===== src/rtl/ramp_gen_multi.sv =====
// Multi-channel test-pattern generator: NUM_CH interleaved ramp/fixed/walking-one streams
// tagged onto a FIFO write port. Define RAMP_GEN_HEADER_EN to prefix each run with a header word.

module ramp_gen_lane #(
    parameter int DATA_W = 7,
    parameter int STEP   = 1,
    parameter int CH     = 0
) (
    input  logic              clock,
    input  logic              reset,
    input  logic              init,
    input  logic              adv,
    input  logic [1:0]        mode,
    input  logic [DATA_W-1:0] fixed_value,
    output logic [DATA_W-1:0] sample,
    output logic              wrap
);
    localparam int              MOD    = 1 << DATA_W;
    localparam logic [DATA_W:0] STEP_X = (DATA_W+1)'(STEP);
    localparam logic [DATA_W-1:0] UP0   = DATA_W'((CH * STEP) % MOD);
    localparam logic [DATA_W-1:0] WALK0 = DATA_W'(1 << (CH % DATA_W));

    logic [DATA_W:0]   sum;
    logic [DATA_W:0]   diff;
    logic [DATA_W-1:0] rot;
    logic [DATA_W-1:0] init_val;
    logic [DATA_W-1:0] next_val;

    // The extra top bit of sum/diff is the carry/borrow that flags a wrap.
    assign sum  = {1'b0, sample} + STEP_X;
    assign diff = {1'b0, sample} - STEP_X;
    assign rot  = (sample << 1) | (sample >> (DATA_W - 1));

    always_comb begin
        init_val = UP0;
        next_val = sample;
        wrap     = 1'b0;
        case (mode)
            2'b00: begin
                init_val = UP0;
                next_val = sum[DATA_W-1:0];
                wrap     = sum[DATA_W];
            end
            2'b01: begin
                init_val = ~UP0;
                next_val = diff[DATA_W-1:0];
                wrap     = diff[DATA_W];
            end
            2'b10: begin
                init_val = fixed_value;
            end
            default: begin
                init_val = WALK0;
                next_val = rot;
                wrap     = sample[DATA_W-1];
            end
        endcase
    end

    always_ff @(posedge clock) begin
        if (reset)
            sample <= '0;
        else if (init)
            sample <= init_val;
        else if (adv)
            sample <= next_val;
    end
endmodule

module ramp_gen_multi #(
    parameter int DATA_W = 7,
    parameter int NUM_CH = 4,
    parameter int STEP   = 1
) (
    input  logic              clock,
    input  logic              reset,
    input  logic              enable,
    input  logic              start,
    input  logic              stop,
    input  logic [1:0]        mode,
    input  logic [DATA_W-1:0] fixed_value,
    input  logic [15:0]       burst_len,
    input  logic              fifo_full,
    output logic [15:0]       data_out,
    output logic              data_valid,
    output logic              busy,
    output logic              done,
    output logic [15:0]       stall_count
);
    localparam int CH_W = (NUM_CH > 1) ? $clog2(NUM_CH) : 1;

    localparam logic [1:0] S_IDLE = 2'd0;
    localparam logic [1:0] S_RUN  = 2'd1;
    localparam logic [1:0] S_DONE = 2'd2;

    logic [1:0]  state;
    logic [1:0]  mode_q;
    logic [15:0] burst_q;
    logic [15:0] remaining;
    logic [CH_W-1:0] ptr;

    logic init;
    logic emit;
    logic emit_word;
    logic last_word;
    logic [1:0] lane_mode;
    logic [15:0] word;

    logic [NUM_CH-1:0][DATA_W-1:0] lane_sample;
    logic [NUM_CH-1:0]             lane_wrap;
    logic [NUM_CH-1:0]             lane_adv;
    logic [DATA_W-1:0]             cur_sample;
    logic                          cur_wrap;

    assign init      = (state == S_IDLE) && start;
    assign emit      = (state == S_RUN) && enable && !fifo_full;
    assign last_word = (burst_q != 16'd0) && (remaining == 16'd1);
    assign busy      = (state == S_RUN);
    // Lanes load from the live mode at start, then follow the latched copy.
    assign lane_mode = (state == S_IDLE) ? mode : mode_q;

`ifdef RAMP_GEN_HEADER_EN
    localparam logic [15:0] HDR = 16'hA5A0 | {13'd0, 3'(NUM_CH - 1)};
    logic hdr_pend;

    assign emit_word = emit && !hdr_pend;

    always_ff @(posedge clock) begin
        if (reset)
            hdr_pend <= 1'b0;
        else if (init)
            hdr_pend <= 1'b1;
        else if (emit)
            hdr_pend <= 1'b0;
    end
`else
    assign emit_word = emit;
`endif

    genvar g;
    generate
        for (g = 0; g < NUM_CH; g++) begin : g_lane
            assign lane_adv[g] = emit_word && (ptr == CH_W'(g));
            ramp_gen_lane #(.DATA_W(DATA_W), .STEP(STEP), .CH(g)) u_lane (
                .clock       (clock),
                .reset       (reset),
                .init        (init),
                .adv         (lane_adv[g]),
                .mode        (lane_mode),
                .fixed_value (fixed_value),
                .sample      (lane_sample[g]),
                .wrap        (lane_wrap[g])
            );
        end
    endgenerate

    always_comb begin
        cur_sample = '0;
        cur_wrap   = 1'b0;
        for (int c = 0; c < NUM_CH; c++) begin
            if (ptr == CH_W'(c)) begin
                cur_sample = lane_sample[c];
                cur_wrap   = lane_wrap[c];
            end
        end
        word = {3'(ptr), cur_wrap, 12'(cur_sample)};
`ifdef RAMP_GEN_HEADER_EN
        if (hdr_pend)
            word = HDR;
`endif
    end

    always_ff @(posedge clock) begin
        if (reset) begin
            state       <= S_IDLE;
            mode_q      <= 2'b00;
            burst_q     <= 16'd0;
            remaining   <= 16'd0;
            ptr         <= '0;
            data_out    <= 16'd0;
            data_valid  <= 1'b0;
            done        <= 1'b0;
            stall_count <= 16'd0;
        end else begin
            data_valid <= emit;
            done       <= (state == S_DONE);
            if (emit)
                data_out <= word;
            case (state)
                S_IDLE: begin
                    if (start) begin
                        state       <= S_RUN;
                        mode_q      <= mode;
                        burst_q     <= burst_len;
                        remaining   <= burst_len;
                        ptr         <= '0;
                        stall_count <= 16'd0;
                    end
                end
                S_RUN: begin
                    if (enable && fifo_full && stall_count != 16'hFFFF)
                        stall_count <= stall_count + 16'd1;
                    if (emit_word) begin
                        ptr <= (ptr == CH_W'(NUM_CH - 1)) ? '0 : ptr + 1'b1;
                        if (burst_q != 16'd0)
                            remaining <= remaining - 16'd1;
                    end
                    if (stop || (emit_word && last_word))
                        state <= S_DONE;
                end
                S_DONE: state <= S_IDLE;
                default: state <= S_IDLE;
            endcase
        end
    end
endmodule


===== config.mk =====
export PLATFORM = asap7
export DESIGN_NAME = ramp_gen_multi
export DESIGN_NICKNAME = d
export VERILOG_FILES = /design/src/rtl/ramp_gen_multi.sv
export SDC_FILE = /design/constraint.sdc
export NUM_CORES = 1
export LEC_CHECK = 0
export BUFFER_PORTS_ARGS = -buffer_cell BUFx4_ASAP7_75t_R
export CORE_MARGIN = 1
export CORE_UTILIZATION = 30
export CORNER = BC
export DETAILED_ROUTE_END_ITERATION = 10
export MAX_ROUTING_LAYER = M5
export PLACE_DENSITY_LB_ADDON = 0.12
export SYNTH_ARGS = -nofsm -noshare
export SYNTH_HDL_FRONTEND = slang
export SYNTH_SLANG_ARGS = --single-unit
export TNS_END_PERCENT = 10

===== constraint.sdc =====
# times in ps, capacitances in fF
create_clock -name clock -period 336 [get_ports clock]
set_input_delay 50.4 -clock clock [delete_from_list [all_inputs] [get_ports clock]]
set_output_delay 50.4 -clock clock [all_outputs]
set_load 1 [all_outputs]

Word level (Yosys, flattened, before mapping) --
Index checks and enable logic that the tools add are counted.
Word-level totals: flip-flop bits (word level) 94, logic and storage cells 117
Operators by class: $add $sub $neg 11, equal/unequal tests 15, muxes and demuxes 43, bitwise operators 4, reduce and logical (&&, ||, !) cells 31
Operators by type and width (count):
- case mux 7 bit (3 select lines) | 8
- 2-to-1 mux 7 bit | 12
- 2-to-1 mux 16 bit | 5
- case mux 16 bit (2 select lines) | 2
- adder 7 x 1 -> 8 bit (second input constant) | 4
- subtractor 7 x 1 -> 8 bit (second input constant) | 4
- bitwise OR 7 x 1 -> 7 bit | 4
- adder 16 x 1 -> 16 bit (second input constant) | 1
- == test 16 x 1 -> 1 bit (second input constant) | 1
- inequality test 16 bit (second input constant) | 1
- nonzero test 16 bit | 1
- subtractor 16 x 1 -> 16 bit (second input constant) | 1
- 2-to-1 mux 2 bit | 6
- case mux 1 bit (3 select lines) | 4
- AND reduction 2 bit | 6
- logical AND 1 bit | 11
- inequality test 2 x 1 -> 1 bit (second input constant) | 5
- nonzero test 2 bit | 5
- == test 2 bit (second input constant) | 4
- case mux 2 bit (2 select lines) | 2
- == test 2 x 1 -> 1 bit (second input constant) | 3
- zero test 2 bit | 3
- AND reduction 3 bit | 2
- 2-to-1 mux 1 bit | 4
- 5 further kinds | 5

Logic depth before layout (Yosys ltp) --
word-level depth 8, depth in mapped cells 9, depth with buffers taken out 7

By module --
A second synthesis with hierarchy kept.
Unflattened totals: cell total of the unflattened synthesis 907, area, all modules 103.314 um2
By module, submodules not included:
- ramp_gen_multi | times used 1, cells an instance 440, area an instance 52.678 um2
- ramp_gen_lane at g_lane[0].u_lane | times used 1, cells an instance 119, area an instance 12.962 um2
- ramp_gen_lane at g_lane[1].u_lane | times used 1, cells an instance 122, area an instance 12.903 um2
- ramp_gen_lane at g_lane[3].u_lane | times used 1, cells an instance 115, area an instance 12.524 um2
- ramp_gen_lane at g_lane[2].u_lane | times used 1, cells an instance 111, area an instance 12.247 um2

Worst setup path before layout --
Ideal clock, no wire load.
path type flip-flop to flip-flop, start reg state[0], end reg data_out[12], data arrival time 197.0 ps, required time 320.9 ps, path slack 123.8 ps, stages on the path, launching flop included 8, buffers on the path 1, cells stage by stage DFFHQNx1 -> AND2x2 -> OR3x2 -> NAND2x1 -> BUFx6f -> AO211x2 -> AND4x1 -> OA31x2
Between the ends: word-level cells in the longest chain between the ends 8, elaborated cells on any way between the ends 16, those cells by class eq/ne (3); mux (9); reduce/logical (4)
Ends and longest elaborated chain:
- start, declared | RTL line 96 | logic [1:0] state;
- start signal, assigned | RTL line 175 | state <= S_IDLE;
- start signal, assigned | RTL line 192 | state <= S_RUN;
- start signal, assigned | RTL line 209 | state <= S_DONE;
- zero test 2 bit | RTL line 120 | assign lane_mode = (state == S_IDLE) ? mode : mode_q;
- 2-to-1 mux 2 bit | RTL line 120
- == test 2 bit (tied with other cells) | RTL line 38 | case (mode)
- case mux 1 bit (3 select lines) | RTL line 38
- 2-to-1 mux 1 bit (4 in series) | RTL line 161 | if (ptr == CH_W'(c)) begin
- end signal, assigned | RTL line 188 | data_out <= word;
- end, declared | RTL line 84 | output logic [15:0] data_out,
Several ways; a longest one is shown, not always the timed one. A chain may end at the register's enable or synchronous reset.

Worst setup path in the final report --
start reg state[0], end out busy
Between the ends: word-level cells in the longest chain between the ends 1
Ends and longest elaborated chain:
- == test 2 x 1 -> 1 bit | RTL line 118 | assign busy = (state == S_RUN);
- end, declared | RTL line 86 | output logic busy,
Every way passes these cells.

==> impl_metrics.env <==
export IMPL_outcome="completed"
export IMPL_grt_usage_pct=10.9
export IMPL_synth_compound_area_share_pct=36.2
export IMPL_grt_use_m3_pct=16.7
export IMPL_cp_arrival_ps=269
export IMPL_drive_gt1_share_pct=32.6
export IMPL_cts_post_setup_buffers_inserted=0
export IMPL_r2r_cells=6
export IMPL_seq_area_frac_synth_pct=27.0
export IMPL_reg2reg_slack_ps=42
export IMPL_cts_root_buf="BUFx4"
export IMPL_yosys_area_share_simple_pct=26.2
export IMPL_maxCapViolCount=0
export IMPL_vias=8114
export IMPL_netSwitchingFraction_pct=37.3
export IMPL_final_nets=900
export IMPL_ctsResizeCount=0
export IMPL_clk_pin_slew_worst_paths_ps=23
export IMPL_synth_fa_ha_area_share_pct=0
export IMPL_syn_to_final_growth_pct=7.15
export IMPL_fin_cells=1008
export IMPL_m4_wirelength_um=192
export IMPL_htreeDepth=3
export IMPL_first_iter_violations=272
export IMPL_synthFlopType="DFFHQNx1"
export IMPL_dieArea_um2=416
export IMPL_synth_xor_area_share_pct=1.11
export IMPL_m2_length_um=1210
export IMPL_yosysUniqueCellTypes=44
export IMPL_initial_core_util_pct=30.6
export IMPL_numCtsBuffers=9
export IMPL_routed_wl_um=2840
export IMPL_avgSynthCellArea_um2=0.118
export IMPL_p_comb_share_pct=37.0
export IMPL_reg2reg_to="g_lane[2].u_lane.sample[1]$_SDFFE_PP0P_"
export IMPL_fmax_ghz=3.13
export IMPL_timing_rr_start="state[0]$_SDFFE_PP0P_"
export IMPL_required_ps=286
export IMPL_cellPowerDensity_nw_per_um2=11500
export IMPL_first_pass_iters=4
export IMPL_grt_busiest_layer="M2"
export IMPL_grt_max_degree=38
export IMPL_synth_common_cells="DFFHQNx1 (94), AO21x1 (82), NAND2x1 (82)"
export IMPL_grt_use_m4_pct=2.49
export IMPL_hold_viol=0
export IMPL_use_m2_pct=19.6
export IMPL_fp_row_count=67
export IMPL_post_route_period_util_pct=95.1
export IMPL_power_internal_w=0.000787
export IMPL_core_um2=332
export IMPL_die_w_um=20.4
export IMPL_port_buffers=59
export IMPL_yosys_area_top_type="DFFHQNx1"
export IMPL_io_pins=66
export IMPL_tns_ps=0
export IMPL_max_slew_margin_rel_pct=62.5
export IMPL_grt_pass1_wl_um=4240
export IMPL_cts_tree="built"
export IMPL_worst_pin_slew_ps=120
export IMPL_ant_nets=0
export IMPL_yosysTopAreaCellShare_pct=27.0
export IMPL_end_kind="primary output"
export IMPL_dp_cells=992
export IMPL_min_path_type="in2reg"
export IMPL_drc=0
export IMPL_p_switching_w=0.000469
export IMPL_synth_comb_area_leader="compound AO/OA/AOI/OAI gates"
export IMPL_finalSetupViolations=0
export IMPL_path_class="reg2out"
export IMPL_rsz0062_at_grt="no"
export IMPL_hpwl_um=1980
export IMPL_whs_path_depth=3
export IMPL_min_period_ps=320
export IMPL_leakage_nw=67.0
export IMPL_finalMaxSlewViolations=0
export IMPL_critPathMaxFanout=19
export IMPL_wl_per_cell_um=2.82
export IMPL_clock_latency_ps=54
export IMPL_netlist_instances=858
export IMPL_place_congestion=0.661
export IMPL_peakVddDrop_v=0.00269
export IMPL_clock_path_buffers=2
export IMPL_synth_top_cells_by_area="DFFHQNx1 (27%), OA211x2 (8.3%), AO21x1 (7.1%)"
export IMPL_ys_seq_elements=94
export IMPL_async_flop_share_pct=0
export IMPL_cts_sinks=94
export IMPL_seq_power_share_pct=42.1
export IMPL_hold_start="stop"
export IMPL_clock_skew_ps=4.80
export IMPL_cts_hold_fix_buffers=0
export IMPL_wl_m3_um=1380
export IMPL_diodes=0
export IMPL_start_kind="flip-flop"
export IMPL_die_h_um=20.4
export IMPL_yosysMostFrequentCell="DFFHQNx1"
export IMPL_vias_per_cell=8.05
export IMPL_ys_warn_count=1
export IMPL_hold_end="state[0]$_SDFFE_PP0P_"
export IMPL_synth_area_um2=101
export IMPL_grt_overflow=0
export IMPL_clock_power_share_pct=20.9
export IMPL_grt_pass1_vias=7308
## cells in the final DEF, fill, tap and decap left out, types with 6 or more instances in the layout
cell type | synthesis | layout
OR2x2 | 21 | 21
BUFx4 | 0 | 68
BUFx3 | 10 | 13
OA21x2 | 49 | 49
OR3x1 | 42 | 42
OA211x2 | 72 | 72
OAI21x1 | 18 | 18
AND3x1 | 33 | 33
NOR2x1 | 20 | 20
INVx1 | 70 | 70
AND2x2 | 23 | 23
DFFHQNx1 | 94 | 94
AO32x1 | 17 | 17
AO21x1 | 82 | 82
XNOR2x2 | 7 | 7
AOI221x1 | 8 | 8
AOI211x1 | 9 | 9
AND4x1 | 22 | 22
TIELOx1 | 1 | 6
NAND2x1 | 82 | 81
OR4x1 | 17 | 17
AOI21x1 | 34 | 34
AO221x1 | 10 | 10
## metrics by stage
step / hold WS (ps) / power, W / setup slack, ps / area, µm² / utilization (%)
CTS: 15.4 / 0.00126 / 17.2 / 109 / 32.7
global route: 14.4 / 0.00130 / 1.90 / 109 / 32.7
finish: 18.4 / 0.00126 / 16.4 / 109 / 32.7
global placement: 43.5 / 0.00101 / 49.5 / 107 / 32.2
detailed placement: 44.0 / 0.00101 / 44.7 / 107 / 32.2
floorplan: 41.4 / 0.000950 / 124 / 102 / -
## area by class of cell
type	instances	area [µm²]
fillers	1636	223
multi-input cells	611	64.5
clock buffers	11	1.15
inverters	72	3.19
well taps	134	3.91
tie cells	6	0.262
flip-flops and latches	94	27.4
clock inverters	5	0.714
repair buffers	75	7.60
## power groups by stage
stage	clock network, W	registers, W	logic (W)
after floorplan	0	0.000507	0.000443
after global placement	0	0.000546	0.000465
after detailed placement	0	0.000545	0.000463
after CTS	0.000270	0.000528	0.000464
after global routing	0.000284	0.000532	0.000485
final	0.000263	0.000528	0.000465
## layer usage
| layer | part of all wire [%] | vias up |
|---|---|---|
| M2 | 43 | 4535 |
| M4 | 6.8 | 55 |
| M3 | 49 | 396 |
| M1 | - | 3128 |
| M6 | 0 | 0 |
| M5 | 1.9 | 0 |
| M7 | 0 | - |
## sequential cells by signal (all words and copies together) (netlist names)
signal and flops:
burst_q 16, data_out 10, data_valid 1, done 1, g_lane.u_lane.sample 28, mode_q 2
ptr 2, remaining 16, stall_count 16, state 2
## how the worst max path moves through the flow
stage / startpoint / to / slack [ps] / cells after the start
after floorplan: state[0]$_SDFFE_PP0P_ / data_out[12]$_SDFFE_PP0P_ / 124 / 7
after global placement: state[0]$_SDFFE_PP0P_ / g_lane[2].u_lane.sample[1]$_SDFFE_PP0P_ / 50 / 6
after detailed placement: state[0]$_SDFFE_PP0P_ / g_lane[2].u_lane.sample[1]$_SDFFE_PP0P_ / 45 / 6
after CTS: state[0]$_SDFFE_PP0P_ / busy / 17 / 5
after global routing: state[0]$_SDFFE_PP0P_ / busy / 2 / 5
final: state[0]$_SDFFE_PP0P_ / busy / 16 / 5
## logic make-up after synthesis
group / count (synthesis)
DFF: 94
buffers and inverters: 152
other: 1
AOI/OAI and AO/OA: 319
xor gates and xnor gates: 7
and+or+nand+nor: 285
## worst max-delay path, cell delays in order, from the launching register on
cell	delay, ps
DFFHQNx1	72
INVx2	18
NAND2x1	36
INVx1	16
BUFx3	29
BUFx4	31
No activity file was read; power rests on OpenSTA's default activity.
